===== src/rtl/corr_bank_id.sv =====
// Early/prompt/late correlator bank for one GPS tracking channel: carrier and code
// wipe-off per tap, saturating integrate-and-dump, and a valid/ready dump register.

module corr_arm #(
    parameter int SAMPLE_W = 8,
    parameter int ACC_W    = 24
) (
    input  logic                       clk,
    input  logic                       rst,
    input  logic                       i_en,
    input  logic                       i_load,
    input  logic                       i_clear,
    input  logic                       i_neg,
    input  logic signed [SAMPLE_W-1:0] i_sample,
    output logic signed [ACC_W-1:0]    o_next,
    output logic                       o_sat
);
    localparam logic signed [SAMPLE_W-1:0] S_MIN = {1'b1, {(SAMPLE_W-1){1'b0}}};
    localparam logic signed [SAMPLE_W-1:0] S_MAX = {1'b0, {(SAMPLE_W-1){1'b1}}};
    localparam logic signed [ACC_W-1:0]    A_MIN = {1'b1, {(ACC_W-1){1'b0}}};
    localparam logic signed [ACC_W-1:0]    A_MAX = {1'b0, {(ACC_W-1){1'b1}}};

    logic signed [ACC_W-1:0]    r_acc;
    logic signed [SAMPLE_W-1:0] w_term;
    logic signed [ACC_W-1:0]    w_term_x;
    logic signed [ACC_W:0]      w_sum;
    logic                       w_ovf;

    // Negating the most negative sample would wrap; pin it to the positive rail instead.
    always_comb begin
        w_term = i_sample;
        if (i_neg) w_term = (i_sample == S_MIN) ? S_MAX : -i_sample;
    end

    assign w_term_x = {{(ACC_W-SAMPLE_W){w_term[SAMPLE_W-1]}}, w_term};
    assign w_sum    = {r_acc[ACC_W-1], r_acc} + {w_term_x[ACC_W-1], w_term_x};
    assign w_ovf    = w_sum[ACC_W] ^ w_sum[ACC_W-1];
    assign o_next   = w_ovf ? (w_sum[ACC_W] ? A_MIN : A_MAX) : w_sum[ACC_W-1:0];
    assign o_sat    = i_en & ~i_load & w_ovf;

    always_ff @(posedge clk or posedge rst) begin
        if (rst) begin
            r_acc <= '0;
        end else if (i_en) begin
            if (i_load)       r_acc <= w_term_x;
            else if (i_clear) r_acc <= '0;
            else              r_acc <= o_next;
        end
    end
endmodule

module corr_bank_id #(
    parameter int SAMPLE_W    = 8,
    parameter int ACC_W       = 24,
    parameter int NUM_TAPS    = 3,
    parameter int TAP_SPACING = 2,
    parameter int CNT_W       = 16
) (
    input  logic                       clk,
    input  logic                       rst,
    input  logic                       sample_valid,
    input  logic signed [SAMPLE_W-1:0] sample_in,
    input  logic                       carr_i_sign,
    input  logic                       carr_q_sign,
    input  logic                       prn_chip,
    input  logic                       epoch_start,
    input  logic [CNT_W-1:0]           int_len,
    input  logic                       dump_ready,
    output logic                       dump_valid,
    output logic [NUM_TAPS*ACC_W-1:0]  dump_i,
    output logic [NUM_TAPS*ACC_W-1:0]  dump_q,
    output logic                       overflow,
    output logic                       dropped
);
    localparam int L = TAP_SPACING*(NUM_TAPS-1)+1;

    logic [L-2:0]                    r_code;
    logic [L-1:0]                    w_chip;
    logic [CNT_W-1:0]                r_cnt;
    logic [CNT_W-1:0]                r_len;
    logic [CNT_W-1:0]                w_len_in;
    logic [CNT_W:0]                  w_cnt_inc;
    logic                            w_done;
    logic [NUM_TAPS-1:0][ACC_W-1:0]  w_next_i, w_next_q;
    logic [NUM_TAPS-1:0]             w_sat_i, w_sat_q;
    logic [NUM_TAPS-1:0][ACC_W-1:0]  r_dump_i, r_dump_q;
    logic                            r_dump_valid;
    logic                            r_overflow;
    logic                            r_dropped;

    // Tap 0 sees the live chip; bit j of w_chip is the chip delayed j samples.
    assign w_chip = {r_code, prn_chip};

    always_ff @(posedge clk or posedge rst) begin
        if (rst)               r_code <= '0;
        else if (sample_valid) r_code <= w_chip[L-2:0];
    end

    assign w_len_in  = (int_len == '0) ? CNT_W'(1) : int_len;
    assign w_cnt_inc = {1'b0, r_cnt} + (CNT_W+1)'(1);
    // ">=" rather than "==" so a period restarted at length 1 still closes.
    assign w_done    = sample_valid & ~epoch_start & (w_cnt_inc >= {1'b0, r_len});

    always_ff @(posedge clk or posedge rst) begin
        if (rst) begin
            r_cnt <= '0;
            r_len <= CNT_W'(1);
        end else if (sample_valid) begin
            if (epoch_start) begin
                r_cnt <= CNT_W'(1);
                r_len <= w_len_in;
            end else if (w_done) begin
                r_cnt <= '0;
            end else begin
                r_cnt <= w_cnt_inc[CNT_W-1:0];
            end
        end
    end

    for (genvar k = 0; k < NUM_TAPS; k++) begin : g_tap
        logic w_code;
        assign w_code = w_chip[k*TAP_SPACING];

        corr_arm #(.SAMPLE_W(SAMPLE_W), .ACC_W(ACC_W)) u_arm_i (
            .clk      (clk),
            .rst      (rst),
            .i_en     (sample_valid),
            .i_load   (epoch_start),
            .i_clear  (w_done),
            .i_neg    (w_code ^ carr_i_sign),
            .i_sample (sample_in),
            .o_next   (w_next_i[k]),
            .o_sat    (w_sat_i[k])
        );

        corr_arm #(.SAMPLE_W(SAMPLE_W), .ACC_W(ACC_W)) u_arm_q (
            .clk      (clk),
            .rst      (rst),
            .i_en     (sample_valid),
            .i_load   (epoch_start),
            .i_clear  (w_done),
            .i_neg    (w_code ^ carr_q_sign),
            .i_sample (sample_in),
            .o_next   (w_next_q[k]),
            .o_sat    (w_sat_q[k])
        );
    end

    always_ff @(posedge clk or posedge rst) begin
        if (rst) begin
            r_dump_i     <= '0;
            r_dump_q     <= '0;
            r_dump_valid <= 1'b0;
            r_overflow   <= 1'b0;
            r_dropped    <= 1'b0;
        end else begin
            r_dropped <= 1'b0;
            if (|{w_sat_i, w_sat_q}) r_overflow <= 1'b1;
            if (w_done && (!r_dump_valid || dump_ready)) begin
                r_dump_i     <= w_next_i;
                r_dump_q     <= w_next_q;
                r_dump_valid <= 1'b1;
            end else if (w_done) begin
                r_dropped <= 1'b1;
            end else if (r_dump_valid && dump_ready) begin
                r_dump_valid <= 1'b0;
            end
        end
    end

    assign dump_valid = r_dump_valid;
    assign dump_i     = r_dump_i;
    assign dump_q     = r_dump_q;
    assign overflow   = r_overflow;
    assign dropped    = r_dropped;
endmodule


===== config.mk =====
export PLATFORM = ihp-sg13g2
export DESIGN_NAME = corr_bank_id
export DESIGN_NICKNAME = d
export VERILOG_FILES = /design/src/rtl/corr_bank_id.sv
export SDC_FILE = /design/constraint.sdc
export NUM_CORES = 1
export LEC_CHECK = 0
export ABC_AREA = 1
export BUFFER_PORTS_ARGS = -buffer_cell sg13g2_buf_2
export CAP_MARGIN = 20
export CORE_UTILIZATION = 34
export CTS_CLUSTER_DIAMETER = 50
export DETAILED_ROUTE_END_ITERATION = 8
export GPL_TIMING_DRIVEN = 0
export SYNTH_ARGS = -nofsm -noshare
export SYNTH_HDL_FRONTEND = slang
export SYNTH_SLANG_ARGS = --single-unit

===== constraint.sdc =====
create_clock -name clk -period 7.3 [get_ports clk]
set_input_delay 1.46 -clock clk [delete_from_list [all_inputs] [get_ports clk]]
set_output_delay 1.46 -clock clk [all_outputs]
set_load 0.1 [all_outputs]

==> impl_metrics.ini, run 1 <==
[critical_path]
r2r_cells = 30
slowest_delay_ns = 0.26
regToRegSetupSlack_ns = 3.16
crit_arrival_ns = 5.20
end_kind = flop
crit_slowest_cell = o21ai_1
reg2reg_to = g_tap[1].u_arm_i.r_acc[23]$_DFFE_PP0P_
startpoint_type = primary input
crit_path_max_fanout = 8
cp_num_buf_inv = 10
path_delay_family = simple AND/OR/NAND/NOR gates
critical_path_class = in2reg
required_ns = 7.52
r2r-start = r_cnt[0]$_DFFE_PP0P_
crit_top_cell = nand2_2

[grt]
grt_remaining_overflow = 0
grtUsagemetal4 = 0.000666
busiest_layer = Metal2
metal2_usage = 0.200
antenna_found_initial = 0
grtUsagemetal3 = 0.151
grtUsageTotal = 0.0870
grt_max_degree = 17
grt_pass1_vias = 19700
grt_first_pass_wirelength_um = 144000

[finish]
drive_above_1_share = 0.240
final-seq-area_um2 = 16000
multiInputGateArea_um2 = 19800
final_area_um2 = 48700
utilization = 0.415
final.fill_count = 7190
final_common_cell = nand2_1
nNetsFinal = 3157
mostFrequentLayoutCells = nand2_1, dfrbpq_1, inv_1, nor2_1, buf_1
diodes = 0
area_growth_pct = 20.1
instances_no_fill = 3185

[min_path]
min_to = g_tap[1].u_arm_i.r_acc[18]$_DFFE_PP0P_
min-delay-start = g_tap[1].u_arm_i.r_acc[18]$_DFFE_PP0P_
whs_path_depth = 2
hold_path_class = reg2reg

[floorplan]
rows = 90
taps = 0
start_util = 0.346
ioPinCount = 179
die_w_um = 380
core-area_um2 = 117000
die_area_um2 = 145000
die_h_um = 380

[placement]
placed_area_um2 = 43400
io_buffers = 171
dp_hpwl_um = 77100
placed_cells = 3040
post-place-ws_ns = 1.93
place_congestion = 0.509

[synthesis]
synth_area_per_cell_um2 = 15.1
ys_warn_count = 1
synth_cells = 2691
ys_types = 42
synth_seq_cells = 327
syn_area_um2 = 40500
yosysSeqAreaShare = 0.395
syn-num-nets = 2723
yosys_most_used_dff = dfrbpq_1

[sta]
fin_skew_ns = 0.0213
fin_crit_ns = 4.98
period_share = 0.683
whs_ns = 0.293
tns_ns = 0
drv_fanout = 1
max_freq_mhz = 201
slew_headroom = 0.767
rsz0062_at_grt = no
hold_viol_final = 0
report.final.slew_viol_count = 0
setup_ws_ns = 2.32
tightest_slew_ns = 0.583
setup_viol = 0

[power]
p_clk_frac = 0.321
p_leak_nw = 4660
internal_power_mw = 6.43
finalPower_mw = 9.57
switching_share = 0.327
p_per_area_nw_per_um2 = 196
peakVddDrop_v = 0.00596
seq_power_share = 0.330
switchingPower_mw = 3.13
power_frac_comb = 0.349

[routing]
drt_pass1_iterations = 5
drt_iter0_drc = 939
ant_nets = 0
drc = 0
wirelength_um = 96900
vias_per_cell = 5.96
wire_per_inst_um = 30.4
vias = 19000

[run_status]
violations = fanout limit
status = finished, violations left

[job]
drv_cap = 0

[clock_network]
numCtsBuffers = 83
cts_resized = 0
clock_latency_ns = 0.34
cts_setup_buffers = 0
clk_pin_slew_ns = 0.02
htreeDepth = 4
cts_max_path_buffers = 3
cts_sinks = 327
cts_tree = built
holdBufCountCts = 0
cts-root-buf = buf_16
==> sequential cells by signal, summed over array words and instances, names as in the netlist <==
name,flops
dump_q,72
dropped,1
dump_valid,1
overflow,1
g_tap.u_arm_q.r_acc,72
g_tap.u_arm_i.r_acc,72
r_cnt,16
r_len,16
r_code,4
dump_i,72
==> how the worst max path moves through the flow <==
stage	startpoint	end	slack, ns	depth (start not counted)
2_1_floorplan	rst	dropped$_DFF_PP0_	0.12	1
3_3_place_gp	rst	dump_q[38]$_DFFE_PP0P_	-2.68	2
3_5_place_dp	sample_in[2]	overflow$_DFFE_PP0P_	1.93	39
4_1_cts	sample_in[2]	overflow$_DFFE_PP0P_	2.31	39
5_1_grt	sample_in[2]	overflow$_DFFE_PP0P_	2.01	39
6_report	sample_in[2]	dump_i[9]$_DFFE_PP0P_	2.32	39
==> worst min-delay path, delay by kind of cell (launching register included) <==
family           cells  cell delay, ns
AO/OA/AOI/OAI        1            0.04
flip-flops           1            0.17
AND/OR/NAND/NOR      1            0.05
==> cells by family after synthesis <==
family          share of synthesized area
simple gates                        0.208
compound gates                      0.129
buf+inv                             0.117
flops                               0.395
xor+xnor                           0.0795
mux                                0.0714
==> layout make-up <==
| type | count | area share |
|---|---|---|
| Buffer | 168 | 0.0607 |
| Clock buffer | 120 | 0.105 |
| Clock inverter | 25 | 0.00425 |
| Inverter | 307 | 0.0364 |
| Multi-Input combinational cell | 1889 | 0.406 |
| Sequential cell | 327 | 0.329 |
| Timing Repair Buffer | 349 | 0.0584 |
==> per-layer routing <==
metal   vias to the layer above  wire length, um
Metal1                     9884                -
Metal3                      379            45800
Metal2                     8697            48100
Metal5                        -              163
Metal4                        9             2830
==> power by group through the flow <==
stage	Sequential (mW)	Clock, mW	Combinational (mW)
after floorplan	3.74	0	2.07
after CTS	3.16	3.08	3.34
final	3.16	3.07	3.34
after global routing	3.19	3.17	3.64
after global placement	3.25	0	3.24
after detailed placement	3.17	0	3.32
==> cell usage after synthesis, types with 40 or more instances <==
| library cell | number | share of area |
|---|---|---|
| nand2_1 | 369 | 0.066 |
| nor2_1 | 268 | 0.048 |
| dfrbpq_1 | 327 | 0.40 |
| a21oi_1 | 106 | 0.024 |
| a22oi_1 | 112 | 0.030 |
| nand3_1 | 78 | 0.017 |
| xnor2_1 | 183 | 0.066 |
| buf_1 | 71 | 0.013 |
| mux2_2 | 115 | 0.057 |
| buf_8 | 54 | 0.031 |
| nand2_2 | 151 | 0.041 |
| a21o_1 | 40 | 0.013 |
| o21ai_1 | 202 | 0.045 |
| inv_1 | 288 | 0.039 |
(Power assumes the default switching activity.)
==> run 2: changes to the inputs <==
==> constraint.sdc (replaced) <==
create_clock -name clk -period 4.87 [get_ports clk]
set_input_delay 0.974 -clock clk [delete_from_list [all_inputs] [get_ports clk]]
set_output_delay 0.974 -clock clk [all_outputs]
set_load 0.1 [all_outputs]
==> run 2 against run 1 <==
Effect of this change: the run still ends with fanout limit unresolved; register-to-register slack got worse by 2.3 ns; setup slack worse by 2.0 ns; die area unchanged; via count rose by 0.37%; sequential share of layout area up 0.13 points; global-route usage about the same; total power increased by 48%; clock-buffer cell count decreased by 8; flip-flop and latch count stayed put; critical path type unchanged; largest cell class unchanged.
==> impl_metrics.ini, run 2 (synthesis results as in run 1) <==
[critical_path]
crit_arrival_ns = 4.73
critical_path_class = in2reg
end_kind = flop
crit_top_cell = nand2_2
slowest_delay_ns = 0.26
crit_slowest_cell = o21ai_1
path_delay_family = simple AND/OR/NAND/NOR gates
crit_path_max_fanout = 8
cp_num_buf_inv = 9
startpoint_type = primary input
required_ns = 5.08

[routing]
wire_per_inst_um = 30.6
vias = 19000
drt-metal2-wl_um = 48200
drt_pass1_iterations = 5
drt_iter0_drc = 1035
vias_per_cell = 5.98
ant_nets = 0
wl_metal3_um = 46000
drc = 0
route.metal4.wl_um = 3200
wirelength_um = 97400

[grt]
grt_remaining_overflow = 0
grt_max_degree = 17
grt_first_pass_wirelength_um = 143000
grt_pass1_vias = 19600
grtUsageTotal = 0.0868
antenna_found_initial = 0

[floorplan]
die_w_um = 380
taps = 0
rows = 90
core-area_um2 = 117000
die_area_um2 = 145000
start_util = 0.346
ioPinCount = 179
die_h_um = 380

[clock_network]
htreeDepth = 4
numCtsBuffers = 84
clock_latency_ns = 0.34
cts_sinks = 327
holdBufCountCts = 0
clk_pin_slew_ns = 0.02
cts_setup_buffers = 0
cts_max_path_buffers = 3
cts-root-buf = buf_16
cts_tree = built
cts_resized = 0

[placement]
io_buffers = 171
placed_area_um2 = 43400
placed_cells = 3038
dp_hpwl_um = 77500
place_congestion = 0.509

[sta]
hold_viol_final = 0
setup_viol = 0
fin_skew_ns = 0.0116
tightest_slew_ns = 0.535
rsz0062_at_grt = no
report.final.slew_viol_count = 0
max_freq_mhz = 221
period_share = 0.929
drv_fanout = 1
slew_headroom = 0.787
fin_crit_ns = 4.52

[finish]
final_common_cell = nand2_1
drive_above_1_share = 0.238
diodes = 0
nNetsFinal = 3156
instances_no_fill = 3182
final.fill_count = 7181
final_area_um2 = 48500
utilization = 0.414
area_growth_pct = 19.7
mostFrequentLayoutCells = nand2_1, dfrbpq_1, inv_1, nor2_1, buf_1

[job]
drv_cap = 0

[power]
p_per_area_nw_per_um2 = 293
finalPower_mw = 14.2
p_leak_nw = 4670
peakVddDrop_v = 0.00898

[min_path]
hold_path_class = reg2reg

[run_status]
status = finished, violations left
violations = fanout limit
run 2: stage by stage:
step                TNS, ns  setup WS [ns]  hold WS (ns)
detailed placement        0          0.112         0.273
finish                    0          0.346         0.294
global route              0          0.102         0.313
floorplan                 0          0.907         0.272
global placement    -155.47         -0.655         0.280
CTS                       0          0.466         0.292
run 2: worst paths after layout:
path                                       from                                      to  slack (ns)  cells after the start
max                                sample_in[1]   g_tap[0].u_arm_i.r_acc[9]$_DFFE_PP0P_        0.35                     40
min reg2reg                overflow$_DFFE_PP0P_                    overflow$_DFFE_PP0P_        0.29                      1
min                        overflow$_DFFE_PP0P_                    overflow$_DFFE_PP0P_        0.29                      1
max in group asynchronous                   rst                  dump_i[67]$_DFFE_PP0P_        2.70                      7
max reg2reg                r_cnt[0]$_DFFE_PP0P_  g_tap[0].u_arm_i.r_acc[17]$_DFFE_PP0P_        0.85                     30
min in group asynchronous                   rst   g_tap[2].u_arm_q.r_acc[9]$_DFFE_PP0P_        1.25                      4
run 2: cell type report:
| type | count | area, um2 | share of cell area |
|---|---|---|---|
| inverters | 307 | 1780 | 0.0366 |
| plain buffers | 168 | 2960 | 0.0609 |
| flip-flops and latches | 327 | 16000 | 0.330 |
| repair buffers | 347 | 2830 | 0.0583 |
| clock buffers | 112 | 4910 | 0.101 |
| multi-input cells | 1889 | 19800 | 0.408 |
| clock inverters | 32 | 234 | 0.00483 |
run 2: routing by layer:
layer	vias up	global-route usage	share of wire
Metal1	9883	-	-
Metal2	8769	0.199	0.49
Metal3	379	0.149	0.47
Metal4	8	0.00249	0.033
Metal5	-	0	0.00061
run 2: report_power, final:
group | internal (mW) | switching, mW
Sequential | 4.49 | 0.245
Combinational | 1.78 | 3.22
Clock | 3.24 | 1.21
==> run 3: changes to the inputs <==
--- a/config.mk
+++ b/config.mk
@@ -5,13 +5,13 @@
 export SDC_FILE = /design/constraint.sdc
 export NUM_CORES = 1
 export LEC_CHECK = 0
-export ABC_AREA = 1
 export BUFFER_PORTS_ARGS = -buffer_cell sg13g2_buf_2
 export CAP_MARGIN = 20
 export CORE_UTILIZATION = 34
 export CTS_CLUSTER_DIAMETER = 50
 export DETAILED_ROUTE_END_ITERATION = 8
 export GPL_TIMING_DRIVEN = 0
+export SKIP_CTS_REPAIR_TIMING = 1
 export SYNTH_ARGS = -nofsm -noshare
 export SYNTH_HDL_FRONTEND = slang
 export SYNTH_SLANG_ARGS = --single-unit
==> run 3 against run 2 <==
Effect of this change: the run still ends with fanout limit unresolved; clock-buffer cell count increased by 6; combinational power grew 9.0%; final cell count grew 16%; largest cell class unchanged; largest power group unchanged.
==> impl_metrics.ini, run 3 <==
[run_status]
status = finished, violations left
violations = fanout limit

[grt]
grt_max_degree = 17
grt_pass1_vias = 24600
grtUsageTotal = 0.110
antenna_found_initial = 0
grt_first_pass_wirelength_um = 192000
grt_remaining_overflow = 0

[clock_network]
numCtsBuffers = 83
cts-root-buf = buf_16
htreeDepth = 4
cts_max_path_buffers = 3
cts_tree = built
clock_latency_ns = 0.36
cts_sinks = 327
clk_pin_slew_ns = 0.02

[synthesis]
ys_types = 37
yosysSeqAreaShare = 0.366
synth_seq_cells = 327
yosys_most_used_dff = dfrbpq_1
synth_area_leaders = dfrbpq_1, o21ai_1, a21oi_1
yosysTopAreaCellShare = 0.366
synth_cells = 3169
syn-num-nets = 3201
synth_top_area_cell = dfrbpq_1
yosys-top-cells-count = o21ai_1, dfrbpq_1, nand2_1, buf_1, a21oi_1
synth_area_per_cell_um2 = 13.8
syn_area_um2 = 43700
ys_warn_count = 1
synth.most_common_cell = o21ai_1

[critical_path]
regToRegSetupSlack_ns = 0.90
end_kind = flop
required_ns = 5.09
crit_path_max_fanout = 8
r2r_cells = 21
critical_path_class = in2reg
startpoint_type = primary input
crit_arrival_ns = 4.31

[finish]
drive_above_1_share = 0.131
final_area_um2 = 52100
final_common_cell = buf_1
nNetsFinal = 3677
final-seq-area_um2 = 16000
multiInputGateArea_um2 = 22900
utilization = 0.409
area_growth_pct = 19.1
final.fill_count = 7991
mostFrequentLayoutCells = buf_1, o21ai_1, dfrbpq_1, nand2_1, a21oi_1
diodes = 0

[placement]
place_congestion = 0.547
io_buffers = 165
placed_area_um2 = 46900
dp_hpwl_um = 107000

[routing]
drt_pass1_iterations = 7
vias_per_cell = 6.93
ant_nets = 0
wirelength_um = 134000
drt_iter0_drc = 2316
vias = 25600
drc = 0
wire_per_inst_um = 36.2

[job]
drv_cap = 0

[sta]
drv_fanout = 1
setup_viol = 0
fin_crit_ns = 4.10
fin_skew_ns = 0.0363
max_freq_mhz = 244
hold_viol_final = 0
slew_headroom = 0.748
tightest_slew_ns = 0.632
report.final.slew_viol_count = 0
period_share = 0.842
rsz0062_at_grt = no
tns_ns = 0

[floorplan]
die_w_um = 394
start_util = 0.344
rows = 94
die_h_um = 394
ioPinCount = 179
core-area_um2 = 127000
taps = 0
die_area_um2 = 155000

[power]
seq_power_share = 0.329
p_leak_nw = 5010
switching_share = 0.356
p_clk_frac = 0.304
peakVddDrop_v = 0.00625
switchingPower_mw = 5.31
power_frac_comb = 0.367
p_per_area_nw_per_um2 = 286
internal_power_mw = 9.59
finalPower_mw = 14.9

[min_path]
whs_path_depth = 2
hold_path_class = reg2reg
==> run 3: cell types whose count changed in the layout (fill, tap and decap cells not counted), moves of 96 or more <==
cell     before  now
a21oi_1     106  273
mux2_2      115    0
inv_1       300  172
nand2_2     151    1
o21ai_1     202  339
mux2_1       33  129
buf_1       247  502
==> run 3: power by group through the flow <==
| stage | Sequential [mW] | Combinational, mW | Clock, mW |
|---|---|---|---|
| 2_1_floorplan | 6.49 | 2.52 | 0 |
| 3_3_place_gp | 4.98 | 5.27 | 0 |
| 5_1_grt | 4.97 | 5.84 | 4.68 |
| 3_5_place_dp | 4.93 | 5.40 | 0 |
| 6_report | 4.91 | 5.46 | 4.53 |
| 4_1_cts | 4.91 | 5.44 | 4.54 |
==> run 3: final timing paths <==
check / to / start
min in group asynchronous: g_tap[2].u_arm_i.r_acc[15]$_DFFE_PP0P_ / rst
setup reg to reg: dump_q[33]$_DFFE_PP0P_ / r_cnt[2]$_DFFE_PP0P_
hold reg to reg: dump_q[20]$_DFFE_PP0P_ / dump_q[20]$_DFFE_PP0P_
setup / recovery: g_tap[0].u_arm_i.r_acc[3]$_DFFE_PP0P_ / sample_in[1]
hold / removal: dump_q[20]$_DFFE_PP0P_ / dump_q[20]$_DFFE_PP0P_
max in group asynchronous: g_tap[2].u_arm_q.r_acc[23]$_DFFE_PP0P_ / rst
==> run 3: kinds of logic (layout without fill, tap and decap cells) <==
kind of cell	after synthesis	in the layout	share of synthesized area
xor gates and xnor gates	142	142	0.0471
DFF	327	327	0.366
muxes	130	130	0.0544
AOI/OAI and AO/OA	889	889	0.204
buffers and inverters	605	1137	0.110
and+or+nand+nor	1076	1076	0.218
==> run 3: area by class of cell <==
type                    count  share of cell area
repair buffers            391              0.0603
clock buffers             118              0.0965
inverters                 166              0.0174
flip-flops and latches    327               0.308
plain buffers             439              0.0748
clock inverters            23             0.00324
multi-input cells        2237               0.440
==> run 3: layer usage <==
layer / share of wire / wire length [um] / vias up / global-route usage
Metal2: 0.45 / 59700 / 12100 / 0.251
Metal3: 0.46 / 62100 / 1320 / 0.184
Metal4: 0.086 / 11600 / 54 / 0.0116
Metal1: - / - / 12200 / -
Metal5: 0.0029 / 385 / - / 0.0000221
==> run 3: critical path: stages <==
cell      delay [ns]
buf_8           0.05
buf_1           0.19
buf_4           0.17
buf_1           0.20
buf_2           0.15
buf_1           0.23
nor2_1          0.11
a21o_1          0.12
a221oi_1        0.21
o21ai_1         0.11
buf_2           0.11
a21oi_1         0.07
buf_2           0.10
buf_1           0.15
o21ai_1         0.10
buf_2           0.13
nor3_1          0.11
buf_2           0.17
buf_4           0.14
buf_1           0.24
o21ai_1         0.23
a22oi_1         0.13
a21oi_1         0.08
==> run 3: through the flow <==
step | setup WS [ns] | hold slack, ns | std cells
finish | 0.772 | 0.278 | 3701
global route | 0.497 | 0.294 | 3701
CTS | 0.833 | 0.282 | 3701
detailed placement | 0.532 | 0.275 | 3560
global placement | -0.750 | 0.272 | 3334
floorplan | 0.907 | 0.278 | 3169
